==> src/rtl/zx_bus_pkg.sv <==
// Shared Z80 bus definitions for the Spectrum bank mapper: bus-cycle decode,
// memory regions, fixed banks, IO port constants and paging-register fields.
package zx_bus_pkg;

  typedef enum logic [2:0] {
    IDLE,
    MEM_RD,
    MEM_WR,
    IO_RD,
    IO_WR
  } bus_cycle_e;

  localparam logic [1:0] REGION_ROM   = 2'd0;
  localparam logic [1:0] REGION_LOW   = 2'd1;
  localparam logic [1:0] REGION_MID   = 2'd2;
  localparam logic [1:0] REGION_PAGED = 2'd3;

  localparam int unsigned BANK_LOW = 5;
  localparam int unsigned BANK_MID = 2;

  // 0x7FFD is only partially decoded: A[15]=0 and A[1]=0 select it.
  localparam logic [15:0] PAGE_PORT_MASK = 16'h8002;
  localparam logic [7:0]  KEMPSTON_PORT  = 8'h1F;

  localparam int unsigned PG_BANK_LSB = 0;
  localparam int unsigned PG_SCREEN   = 3;
  localparam int unsigned PG_ROM      = 4;
  localparam int unsigned PG_LOCK     = 5;
  localparam int unsigned PG_BANK3    = 6;
  localparam int unsigned PG_BANK4    = 7;

  function automatic bus_cycle_e bus_decode(input logic n_iorq, input logic n_rd,
                                            input logic n_wr);
    bus_cycle_e cyc;
    cyc = IDLE;
    case ({n_iorq, n_rd, n_wr})
      3'b101:  cyc = MEM_RD;
      3'b110:  cyc = MEM_WR;
      3'b001:  cyc = IO_RD;
      3'b010:  cyc = IO_WR;
      default: cyc = IDLE;
    endcase
    return cyc;
  endfunction

endpackage

==> src/rtl/zx_debounce.sv <==
// Per-line 2-flop synchroniser plus stability counter; a line's filtered value
// follows the synchronised value only after DEBOUNCE_CYCLES cycles of disagreement.
module zx_debounce #(
  parameter int unsigned WIDTH           = 5,
  parameter int unsigned DEBOUNCE_CYCLES = 64
) (
  input  logic             i_clk,
  input  logic             i_rst,
  input  logic [WIDTH-1:0] i_raw,
  output logic [WIDTH-1:0] o_filt
);

  localparam int unsigned CNT_W = (DEBOUNCE_CYCLES > 2) ? $clog2(DEBOUNCE_CYCLES) : 1;

  logic [WIDTH-1:0] r_sync1;
  logic [WIDTH-1:0] r_sync2;
  logic [WIDTH-1:0] r_filt;
  logic [CNT_W-1:0] r_cnt [WIDTH];

  always_ff @(posedge i_clk or posedge i_rst) begin
    if (i_rst) begin
      r_sync1 <= '0;
      r_sync2 <= '0;
      r_filt  <= '0;
      for (int i = 0; i < int'(WIDTH); i++) r_cnt[i] <= '0;
    end else begin
      r_sync1 <= i_raw;
      r_sync2 <= r_sync1;
      for (int i = 0; i < int'(WIDTH); i++) begin
        if (r_sync2[i] == r_filt[i]) begin
          r_cnt[i] <= '0;
        end else if (r_cnt[i] == CNT_W'(DEBOUNCE_CYCLES - 1)) begin
          r_filt[i] <= r_sync2[i];
          r_cnt[i]  <= '0;
        end else begin
          r_cnt[i] <= r_cnt[i] + CNT_W'(1);
        end
      end
    end
  end

  assign o_filt = r_filt;

endmodule

==> src/rtl/zx_bank_mapper.sv <==
// 128K-style bank mapper: 0x7FFD paging, bank-extended addresses, chip selects
// and CPU read mux. Define ZX_KEMPSTON_EN to include the debounced port 0x1F.
module zx_bank_mapper
  import zx_bus_pkg::*;
#(
  parameter int unsigned RAM_BANKS       = 8,
  parameter int unsigned ROM_BANKS       = 2,
  parameter int unsigned DEBOUNCE_CYCLES = 64,
  localparam int unsigned BANK_W         = $clog2(RAM_BANKS)
) (
  input  logic               clk_cpu,
  input  logic               reset,
  input  logic [15:0]        A,
  input  logic [7:0]         D_in,
  input  logic               nIORQ,
  input  logic               nRD,
  input  logic               nWR,
  input  logic [7:0]         rom_q,
  input  logic [7:0]         ram_q,
  input  logic [7:0]         ula_data,
  input  logic [4:0]         kempston,
  output logic [13+BANK_W:0] mem_addr,
  output logic               rom_cs,
  output logic               ram_cs,
  output logic               ram_we,
  output logic               screen_bank7,
  output logic [7:0]         bus_data,
  output logic               bus_oe,
  output logic               page_locked
);

  bus_cycle_e        w_cyc;
  logic [1:0]        w_region;
  logic              w_is_rom;
  logic              w_mem;
  logic              w_port_wr;
  logic [4:0]        w_bank_full;
  logic              w_rom_bank;
  logic [BANK_W-1:0] w_bank;
  logic [4:0]        w_joy;

  logic [BANK_W-1:0] r_page_bank;
  logic              r_screen;
  logic              r_rom_sel;
  logic              r_locked;
  logic              r_wr_prev;

  assign w_cyc     = bus_decode(nIORQ, nRD, nWR);
  assign w_region  = A[15:14];
  assign w_is_rom  = (w_region == REGION_ROM);
  assign w_mem     = (w_cyc == MEM_RD) || (w_cyc == MEM_WR);
  assign w_port_wr = (w_cyc == IO_WR) && ((A & PAGE_PORT_MASK) == 16'h0000);

  // Bank bits 3/4 live in D[6]/D[7]; the cast drops those a smaller RAM ignores.
  assign w_bank_full = {D_in[PG_BANK4], D_in[PG_BANK3], D_in[PG_BANK_LSB +: 3]};

  // Paging register: only the rising edge of the port-write condition updates it.
  always_ff @(posedge clk_cpu or posedge reset) begin
    if (reset) begin
      r_page_bank <= '0;
      r_screen    <= 1'b0;
      r_rom_sel   <= 1'b0;
      r_locked    <= 1'b0;
      r_wr_prev   <= 1'b0;
    end else begin
      r_wr_prev <= w_port_wr;
      if (w_port_wr && !r_wr_prev && !r_locked) begin
        r_page_bank <= BANK_W'(w_bank_full);
        r_screen    <= D_in[PG_SCREEN];
        r_rom_sel   <= D_in[PG_ROM];
        r_locked    <= D_in[PG_LOCK];
      end
    end
  end

  assign w_rom_bank = (ROM_BANKS > 1) ? r_rom_sel : 1'b0;

  always_comb begin
    w_bank = r_page_bank;
    unique case (w_region)
      REGION_ROM: w_bank = BANK_W'(w_rom_bank);
      REGION_LOW: w_bank = BANK_W'(BANK_LOW);
      REGION_MID: w_bank = BANK_W'(BANK_MID);
      default:    w_bank = r_page_bank;
    endcase
  end

  assign mem_addr     = {w_bank, A[13:0]};
  assign rom_cs       = w_mem && w_is_rom;
  assign ram_cs       = w_mem && !w_is_rom;
  assign ram_we       = (w_cyc == MEM_WR) && !w_is_rom;
  assign screen_bank7 = r_screen;
  assign page_locked  = r_locked;

`ifdef ZX_KEMPSTON_EN
  zx_debounce #(
    .WIDTH           (5),
    .DEBOUNCE_CYCLES (DEBOUNCE_CYCLES)
  ) u_joy (
    .i_clk  (clk_cpu),
    .i_rst  (reset),
    .i_raw  (~kempston),
    .o_filt (w_joy)
  );
`else
  logic w_unused_kempston;
  assign w_unused_kempston = ^{kempston, DEBOUNCE_CYCLES[0]};
  assign w_joy = 5'b0;
`endif

  always_comb begin
    bus_data = 8'hFF;
    bus_oe   = 1'b0;
    if (w_cyc == MEM_RD) begin
      bus_oe   = 1'b1;
      bus_data = w_is_rom ? rom_q : ram_q;
    end else if (w_cyc == IO_RD) begin
      bus_oe   = 1'b1;
      bus_data = ula_data;
`ifdef ZX_KEMPSTON_EN
      if (A[7:0] == KEMPSTON_PORT) bus_data = {3'b000, w_joy};
`endif
    end
  end

endmodule

==> config.mk <==
export PLATFORM = ihp-sg13g2
export DESIGN_NAME = zx_bank_mapper
export DESIGN_NICKNAME = d
export VERILOG_FILES = /design/src/rtl/zx_bus_pkg.sv /design/src/rtl/zx_debounce.sv /design/src/rtl/zx_bank_mapper.sv
export SDC_FILE = /design/constraint.sdc
export NUM_CORES = 1
export LEC_CHECK = 0
export ABC_AREA = 1
export BUFFER_PORTS_ARGS = -buffer_cell sg13g2_buf_4
export CAP_MARGIN = 20
export CORE_AREA = 18 18 81 84
export CTS_BUF_LIST = sg13g2_buf_8
export DETAILED_ROUTE_END_ITERATION = 7
export DIE_AREA = 0 0 99 102
export GPL_ROUTABILITY_DRIVEN = 0
export PLACE_DENSITY = 0.67
export SLEW_MARGIN = 25
export SYNTH_ARGS = -nofsm -noshare
export SYNTH_HDL_FRONTEND = slang
export SYNTH_HIERARCHICAL = 1
export SYNTH_SLANG_ARGS = --single-unit
==> constraint.sdc <==
create_clock -name clk_cpu -period 1 [get_ports clk_cpu]
set_input_delay 0.2 -clock clk_cpu [delete_from_list [all_inputs] [get_ports clk_cpu]]
set_output_delay 0.2 -clock clk_cpu [all_outputs]
set_load 0.005 [all_outputs]
# After elaboration in Yosys (flattened, before gate mapping)
# Index checks and enable logic that the tools add are counted.
# classes
n_eq_ne	10
reduce_logical	12
muxes	7
# op_table
operator	n
2-to-1 mux 8 bit	3
zero test 16 bit	1
case mux 3 bit (4 select lines)	1
equality test 3 x 2 -> 1 bit (second input constant)	3
equality test 3 bit (second input constant)	3
case mux 3 bit (3 select lines)	1
equality test 3 x 1 -> 1 bit (second input constant)	2
logical AND 1 bit	6
zero test 1 bit	3
equality test 2 x 1 -> 1 bit (second input constant)	1
equality test 2 bit (second input constant)	1
zero test 2 bit	1
2-to-1 mux 1 bit	2
logical OR 1 bit	1
# word_totals
ff_bits	7
input_bits	58
out_inout_bits	31

# Longest topological paths before layout
# Gate-level depths: netlist of the first run.
# depth
ltp_word	6
depth_mapped	5
depth_no_buf	5

# Least setup slack after synthesis of the first run
# Ideal clock, no wire load.
# synth_path
path_kind	input-to-output
startpoint	input nWR
endpoint	output bus_data[0]
arrival_time_ns	0.592
stages	4
t_required_ns	0.800
path_slack_ns	0.208
cell_sequence	nor2b_1 nand2b_1 nor2_1 a21oi_1
# synth_via
elab_chain_len	5
word_cells_on_any_way	9
# synth_lines
element	line	text
from (decl)	zx_bank_mapper.sv:17	input logic nWR,
equality test 3 x 2 -> 1 bit (tied with other cells)	zx_bus_pkg.sv:36	case ({n_iorq, n_rd, n_wr})
case mux 3 bit (4 select lines) *	zx_bus_pkg.sv:36	
equality test 3 x 2 -> 1 bit	zx_bank_mapper.sv:117	end else if (w_cyc == IO_RD) begin
2-to-1 mux 8 bit	zx_bank_mapper.sv:117	
2-to-1 mux 8 bit *	zx_bank_mapper.sv:114	if (w_cyc == MEM_RD) begin
to (decl)	zx_bank_mapper.sv:27	output logic [7:0] bus_data,
# Mark *: on every way between the ends. The rest lies on a longest branch, timed or not.

# Worst setup path in the final report of the first run
# layout_path
startpoint	input nWR
endpoint	output bus_data[6]
# The elaborated chain is that of the path after synthesis.

==> metrics.cfg, run 1 <==
[clock_network]
cts_root_buf = buf_8
numCtsBuffers = 3
cts_tree = done
clk_pin_slew_worst_paths_ps = 20
htree_levels = 1
cts_hold_buf = 0
cts_sinks = 7
clk_latency_ps = 120
cts_buffer_depth = 2
post-cts-setup-buffers = 0

[sta]
hold_viol_final = 0
relSlewSlack_pct = 92.2
fanout_violations = 0
setup-violations-final = 0
skew_ps = 1.23
final.min_clock_period_ps = 989
fin_ws_ps = 11.3
drv_slew = 0
period_share_pct = 98.9
worst_pin_slew_ps = 195
hold_slack_ps = 257
clock.fmax_mhz = 1010
rsz0062_at_grt = yes

[power_and_ir_drop]
leakagePower_nw = 142
powerDensity_nw_per_um2 = 523
power_mw = 1.03
ir_drop_uv = 9600

[detailed_routing]
viasPerCell = 5.19
drt_iter0_markers = 38
drc = 0
wl_mm = 3.99
metal4_length_um = 25
vias = 789
ant_nets = 0
wl_per_cell_um = 26.2
firstDrtPassIters = 4
wl_metal3_mm = 2.07
wl_metal2_mm = 1.89

[critical_path]
cp_num_buf_inv = 3
worstRegToRegCells = 4
required_ps = 800
worst_setup_path_start_kind = primary input
cp_max_fo = 8
end_kind = primary output
crit_top_cell = buf_4
cp_slowest_stage_delay_ps = 110
critPathKind = in2out
cp_slowest_cell = nor2b_1
worstPathArrival_ps = 790
path_cells = buf_4, nor2b_1, nand2b_1, buf_8, nor2_1, a21oi_2, buf_4
crit_family = simple AND/OR/NAND/NOR gates
crit_cells = 7

[logic_synthesis]
yosys.area.top_type = dfrbpq_1
synth_area_leaders = dfrbpq_1 (32%), a21oi_1 (17%), nand2_1 (14%)
ys_ff_latch = 7
ys.flop_type = dfrbpq_1
synth_common_cells = a21oi_1 (20), nand2_1 (20), buf_1 (16)
yosys.area.top_type_share_pct = 32.1
ys_warn_count = 3
yosysUniqueCellTypes = 14
synth_nets = 155
synthesis.area_um2 = 1070
synth.avg_cell_area_um2 = 11.0
seq_area_frac_synth_pct = 32.1
syn_inst = 97

[global_route]
grt_pass1_wl_mm = 5.82
first_global_vias = 809
grt-ovfl-total = 0
antenna_found_initial = 0
grt_max_degree = 9
groute.usage.overall_pct = 5.33

[floorplan]
rows = 17
die-area_um2 = 10100
die_width_um = 99
taps = 0
die_h_um = 102
boundaryPins = 89
start_util_pct = 26.6
core_area_um2 = 4010

[placed_design]
dp_slack_ps = -0.420
dpl_cell_area_um2 = 1860
placed_cells = 148
numPortBuffers = 55
dp_hpwl_mm = 3.47

[final_layout]
final_cells = 152
n_antenna_cell = 0
synthToLayoutAreaGrowth_pct = 85.5
drive_gt1_share_pct = 48.0
nets = 211
postLayoutCellArea_um2 = 1980

[worst_hold_path]
hold_path_class = in2reg
hold_depth = 3

[flow_run]
timing.max_cap.violations = 0

[run_status]
outcome = complete, no violations

-- cell usage in the layout (no fill, tap or decap), drive strengths merged, types with 2 or more instances in the layout --
| cell | Yosys | layout |
|---|---|---|
| buf | 16 | 70 |
| a21oi | 20 | 20 |
| nand2 | 20 | 20 |
| nor2 | 12 | 12 |
| inv | 8 | 9 |
| dfrbpq | 7 | 7 |
| nand2b | 2 | 2 |
| nand4 | 6 | 6 |
| nand3 | 2 | 2 |
-- layout make-up --
cell class	instances	area [um^2]
sequential	7	343
multi-input combinational	66	601
clock buffer	3	70.8
clock inverter	1	5.44
inverter	8	43.5
timing repair buffer	67	916
fill	256	2030
-- power by group --
part	total [mW]	switching (mW)	internal, mW
Clock	0.305	0.0819	0.223
Sequential	0.462	0.0177	0.445
Combinational	0.267	0.104	0.163
-- cells by family after synthesis --
family | Yosys count | synth area share (%)
AND/OR/NAND/NOR | 45 | 34.9
buffers and inverters | 24 | 15.0
AO/OA/AOI/OAI | 21 | 18.0
flip-flops | 7 | 32.1
-- layer usage --
layer   global-route usage [%]  share of wire (%)  up-vias
Metal5                       0                  0        -
Metal4                       0               0.63        0
Metal3                    9.18                 52       10
Metal2                    12.4                 48      355
Metal1                       -                  -      424
-- worst register-to-register path, stage by stage, from the launching register on --
cell	delay (ps)
dfrbpq_1	180
nor2_1	80
buf_1	150
nand4_1	140
nand2b_1	60
-- per-stage QoR --
| step | utilization, % | setup TNS (ps) |
|---|---|---|
| 2_1_floorplan | - | 0 |
| 3_3_place_gp | 46.3 | 0 |
| 3_5_place_dp | 46.3 | -0.420 |
| 4_1_cts | 48.2 | 0 |
| 5_1_grt | 49.4 | -112 |
| 6_report | 49.4 | 0 |
-- path summary, 6_finish.rpt --
path	start	endpoint	slack (ps)
worst max-delay path	nWR	bus_data[6]	10
worst min-delay path	D_in[4]	r_rom_sel	260
worst max register to register	page_locked	page_locked	270
worst min register to register	r_page_bank[1]	r_page_bank[1]	280
max in group asynchronous	reset	r_page_bank[1]	540
min in group asynchronous	reset	r_rom_sel	440
-- repair_timing --
action | in CTS | in global routing
setup endpoints to repair | 1 | 9
resized for setup | 1 | 10
pin swaps | 0 | 0
-- flip-flops by register name (all words and copies together) (netlist names) --
| name | cells |
|---|---|
| page_locked | 1 |
| r_wr_prev | 1 |
| screen_bank7 | 1 |
| r_page_bank | 3 |
| r_rom_sel | 1 |
Power figures use the tool's default switching activity.
==> run 2: changes to the inputs <==
--- a/config.mk
+++ b/config.mk
@@ -13,7 +13,7 @@
 export DETAILED_ROUTE_END_ITERATION = 7
 export DIE_AREA = 0 0 99 102
 export GPL_ROUTABILITY_DRIVEN = 0
-export PLACE_DENSITY = 0.67
+export PLACE_DENSITY = 0.73
 export SLEW_MARGIN = 25
 export SYNTH_ARGS = -nofsm -noshare
 export SYNTH_HDL_FRONTEND = slang
==> run 2 against run 1 <==
Net effect:
- clock power hardly changed
- sequential power hardly changed
- worst hold slack worse by 2.0 ps
- first-iteration DRC count is 18% lower
- clock skew is 0.75 ps lower
- core utilization is 2.8 points higher
- critical path depth stayed put
- total power is 1.7% higher
- wire length is 6.3% lower
- sequential share of layout area is 0.93 points lower
==> metrics.cfg, run 2 (synthesis gave the netlist of run 1 again) <==
[clock_network]
cts_hold_buf = 0
clk_pin_slew_worst_paths_ps = 20
numCtsBuffers = 3
cts_tree = done
htree_levels = 1
cts_buffer_depth = 2
cts_root_buf = buf_8
clk_latency_ps = 120
cts_sinks = 7

[sta]
tns_ps = 0
drv_slew = 0
period_share_pct = 98.5
hold_viol_final = 0
rsz0062_at_grt = yes
clock.fmax_mhz = 1020
worst_pin_slew_ps = 195
fin_ws_ps = 14.9
skew_ps = 0.480
setup-violations-final = 0
relSlewSlack_pct = 92.2
final.min_clock_period_ps = 985
fanout_violations = 0

[placed_design]
numPortBuffers = 55
dp_hpwl_mm = 3.21
dp_slack_ps = -54.3
placed_cells = 149

[floorplan]
die_h_um = 102
rows = 17
boundaryPins = 89
core_area_um2 = 4010
die-area_um2 = 10100
die_width_um = 99
taps = 0
start_util_pct = 26.6

[final_layout]
nets = 213
multi_input_area_um2 = 648
n_antenna_cell = 0
regMostFlops = r_page_bank
final_cells = 154
drive_gt1_share_pct = 53.2
synthToLayoutAreaGrowth_pct = 96.1
fillerInstances = 248
layout_common_cells = buf_4 (54), nand2_1 (20), a21oi_2 (14)
final_common_cell = buf_4
register_area_um2 = 343
largest_reg_flops = 3

[power_and_ir_drop]
power.switching_mw = 0.211
netSwitchingFraction_pct = 20.0
clkPwrFrac_pct = 29.2
powerDensity_nw_per_um2 = 503
power.internal_mw = 0.841
leakagePower_nw = 139
seq_power_share_pct = 43.9
comb_power_share_pct = 26.9
ir_drop_uv = 4570

[detailed_routing]
drc = 0
ant_nets = 0
wl_mm = 3.73
firstDrtPassIters = 4
vias = 755
viasPerCell = 4.90
drt_iter0_markers = 31
wl_per_cell_um = 24.2

[global_route]
groute.usage.overall_pct = 4.83
antenna_found_initial = 0
grt_max_degree = 9
grt_pass1_wl_mm = 5.39
first_global_vias = 820
grt-ovfl-total = 0

[critical_path]
critPathKind = in2out
cp_slowest_stage_delay_ps = 140
path_cells = buf_16, inv_8, nand3_1, buf_8, a21oi_2, a21oi_2, buf_8
end_kind = primary output
worstPathArrival_ps = 790
cp_num_buf_inv = 4
required_ps = 800
cp_slowest_cell = nand3_1
worst_setup_path_start_kind = primary input
cp_max_fo = 8
crit_family = buffers and inverters

[worst_hold_path]
hold_path_class = in2reg

[run_status]
outcome = complete, no violations

[flow_run]
timing.max_cap.violations = 0

-- run 2: power groups by stage --
stage / combinational, mW / sequential, mW / clock [mW]
after floorplan: 0.0900 / 0.460 / 0
after global placement: 0.252 / 0.464 / 0
after detailed placement: 0.258 / 0.465 / 0
after CTS: 0.261 / 0.463 / 0.311
after global routing: 0.308 / 0.467 / 0.330
final: 0.283 / 0.462 / 0.308
-- run 2: metrics by stage --
step	instance area [um^2]	power [mW]	hold slack (ps)	util [%]
floorplan	1070	0.550	266	-
global placement	1860	0.716	281	46.4
detailed placement	1860	0.723	281	46.4
CTS	1950	1.04	252	48.6
global route	2090	1.11	259	52.2
finish	2090	1.05	255	52.2
-- run 2: routing by layer --
layer | part of all wire [%] | wire length, um | GRT usage [%] | vias up
Metal2 | 54 | 2000 | 11.9 | 321
Metal5 | 0 | 0 | 0 | -
Metal3 | 46 | 1730 | 7.69 | 4
Metal1 | - | - | - | 430
Metal4 | 0.13 | 5 | 0.0940 | 0
-- run 2: worst min-delay path: stages --
cell and delay, ps:
buf_4 60, nand4_1 40, nand2_1 40
-- run 2: final timing paths --
check / startpoint / endpoint / slack [ps] / cells after the start
min in group asynchronous: reset / r_rom_sel / 430 / 2
hold / removal: D_in[4] / r_rom_sel / 250 / 3
setup reg to reg: page_locked / r_page_bank[0] / 260 / 4
max in group asynchronous: reset / r_wr_prev / 540 / 2
hold reg to reg: r_rom_sel / r_rom_sel / 280 / 2
setup / recovery: nRD / bus_data[6] / 10 / 7
-- run 2: cell type report --
type | count | area share, %
timing repair buffer | 69 | 46.3
multi-input combinational | 66 | 31.0
sequential | 7 | 16.4
clock buffer | 3 | 3.38
inverter | 8 | 2.69
clock inverter | 1 | 0.260
-- run 2: repair_timing --
item                                    in CTS  in global routing
setup buffers                                1                  0
gates resized for setup                      2                 23
pin swaps                                    0                  7
endpoints found under the hold margin        0                  0
endpoints found under the setup margin       7                  9
==> run 3: changes to the inputs <==
--- a/config.mk
+++ b/config.mk
@@ -14,6 +14,7 @@
 export DIE_AREA = 0 0 99 102
 export GPL_ROUTABILITY_DRIVEN = 0
 export PLACE_DENSITY = 0.73
+export RECOVER_POWER = 100
 export SLEW_MARGIN = 25
 export SYNTH_ARGS = -nofsm -noshare
 export SYNTH_HDL_FRONTEND = slang
==> run 3 against run 2 <==
Net effect:
- via count fell by 0.26%
- final cell count stayed put
- total power shrank 0.47%
- design area is the same
- worst hold slack barely moved
- global-route usage unchanged
- critical path depth did not move
- sequential share of layout area unchanged
- largest power group unchanged
==> metrics.cfg, run 3 (synthesis gave the netlist of run 1 again) <==
[flow_run]
timing.max_cap.violations = 0

[detailed_routing]
ant_nets = 0
vias = 753
viasPerCell = 4.89
drc = 0
wl_per_cell_um = 24.3
drt_iter0_markers = 31
wl_mm = 3.74
firstDrtPassIters = 4

[final_layout]
largest_reg_flops = 3
drive_gt1_share_pct = 50.6
nets = 213
final_cells = 154
final_common_cell = buf_4
fin_util_pct = 52.2
n_antenna_cell = 0
synthToLayoutAreaGrowth_pct = 96.1
regMostFlops = r_page_bank
layout_common_cells = buf_4 (50), nand2_1 (20), a21oi_2 (14)

[critical_path]
rr_endpoint = r_page_bank[0]
worstRegToRegCells = 4
cp_max_fo = 8
rrSetupSlack_ps = 260
worst_setup_path_start_kind = primary input
worstPathArrival_ps = 790
r2r_start = page_locked
required_ps = 800
end_kind = primary output
critPathKind = in2out

[clock_network]
cts_root_buf = buf_8
numCtsBuffers = 3
cts_buffer_depth = 2
cts_tree = done
cts_hold_buf = 0
cts_sinks = 7
htree_levels = 1
clk_latency_ps = 120
clk_pin_slew_worst_paths_ps = 20

[global_route]
grt_pass1_wl_mm = 5.39
first_global_vias = 820
grt_max_degree = 9
antenna_found_initial = 0
grt-ovfl-total = 0
groute.usage.overall_pct = 4.83

[floorplan]
start_util_pct = 26.6
boundaryPins = 89
die-area_um2 = 10100
rows = 17
taps = 0
die_width_um = 99
core_area_um2 = 4010
die_h_um = 102

[power_and_ir_drop]
ir_drop_uv = 4490
leakagePower_nw = 138
powerDensity_nw_per_um2 = 501

[sta]
clock.fmax_mhz = 1020
rsz0062_at_grt = yes
tns_ps = 0
setup-violations-final = 0
fanout_violations = 0
period_share_pct = 98.5
worst_pin_slew_ps = 195
hold_viol_final = 0
skew_ps = 0.624
drv_slew = 0
relSlewSlack_pct = 92.2
final.min_clock_period_ps = 985

[worst_hold_path]
hold_path_class = in2reg
hold_depth = 3
holdPathEnd = r_rom_sel
hp-start = D_in[4]

[placed_design]
numPortBuffers = 55
placed_cells = 149
dp_hpwl_mm = 3.21

[run_status]
outcome = complete, no violations

## run 3: cell types whose count changed in the layout (fill, tap and decap cells not counted), sizes merged
| cell | delta |
|---|---|
| dlygate4sd2 | +4 |
| buf | -4 |
## run 3: metal layers
layer	wire (um)	global-route usage (%)
Metal2	2000	11.9
Metal3	1740	7.69
Metal4	5	0.0940
Metal5	0	0
## run 3: area by class of cell
class                           count  area (um^2)
Fill cell                         248         1920
Timing Repair Buffer               69          969
Multi-Input combinational cell     66          648
Sequential cell                     7          343
Clock buffer                        3         70.8
Inverter                            8         56.2
Clock inverter                      1         5.44
## run 3: worst max path at each step
stage               start     endpoint  slack (ps)  cells after the start
floorplan             nWR  bus_data[0]         210                      4
global placement    A[14]  bus_data[6]         -20                      6
detailed placement  A[14]  bus_data[4]         -50                      6
CTS                   nRD  bus_data[2]          10                      7
global route          nRD  bus_data[6]         -30                      7
finish                nRD  bus_data[6]          10                      7
## run 3: through the flow
| stage | total power, mW | worst slack (ps) | hold slack (ps) | area (um^2) |
|---|---|---|---|---|
| 4_1_cts | 1.04 | 10.7 | 252 | 1950 |
| 3_5_place_dp | 0.723 | -54.3 | 281 | 1860 |
| 6_report | 1.05 | 14.9 | 255 | 2090 |
| 2_1_floorplan | 0.550 | 208 | 266 | 1070 |
| 5_1_grt | 1.10 | -33.8 | 259 | 2090 |
| 3_3_place_gp | 0.716 | -23.1 | 281 | 1860 |
## run 3: power breakdown
group	internal [mW]	switching, mW	total (mW)
combinational	0.170	0.109	0.279
sequential	0.444	0.0163	0.461
clock	0.223	0.0840	0.307
total	0.838	0.209	1.05
## run 3: what timing repair did
item                       CTS  global route
gates resized for setup      2            23
pin swaps                    0             7
setup buffers                1             0
gates cloned                 0             0
setup endpoints to repair    7             9
## run 3: critical path, stage by stage
cell and delay (ps):
buf_16 60, inv_8 20, nand3_1 140, buf_8 130, a21oi_2 70, a21oi_2 80
buf_8 80
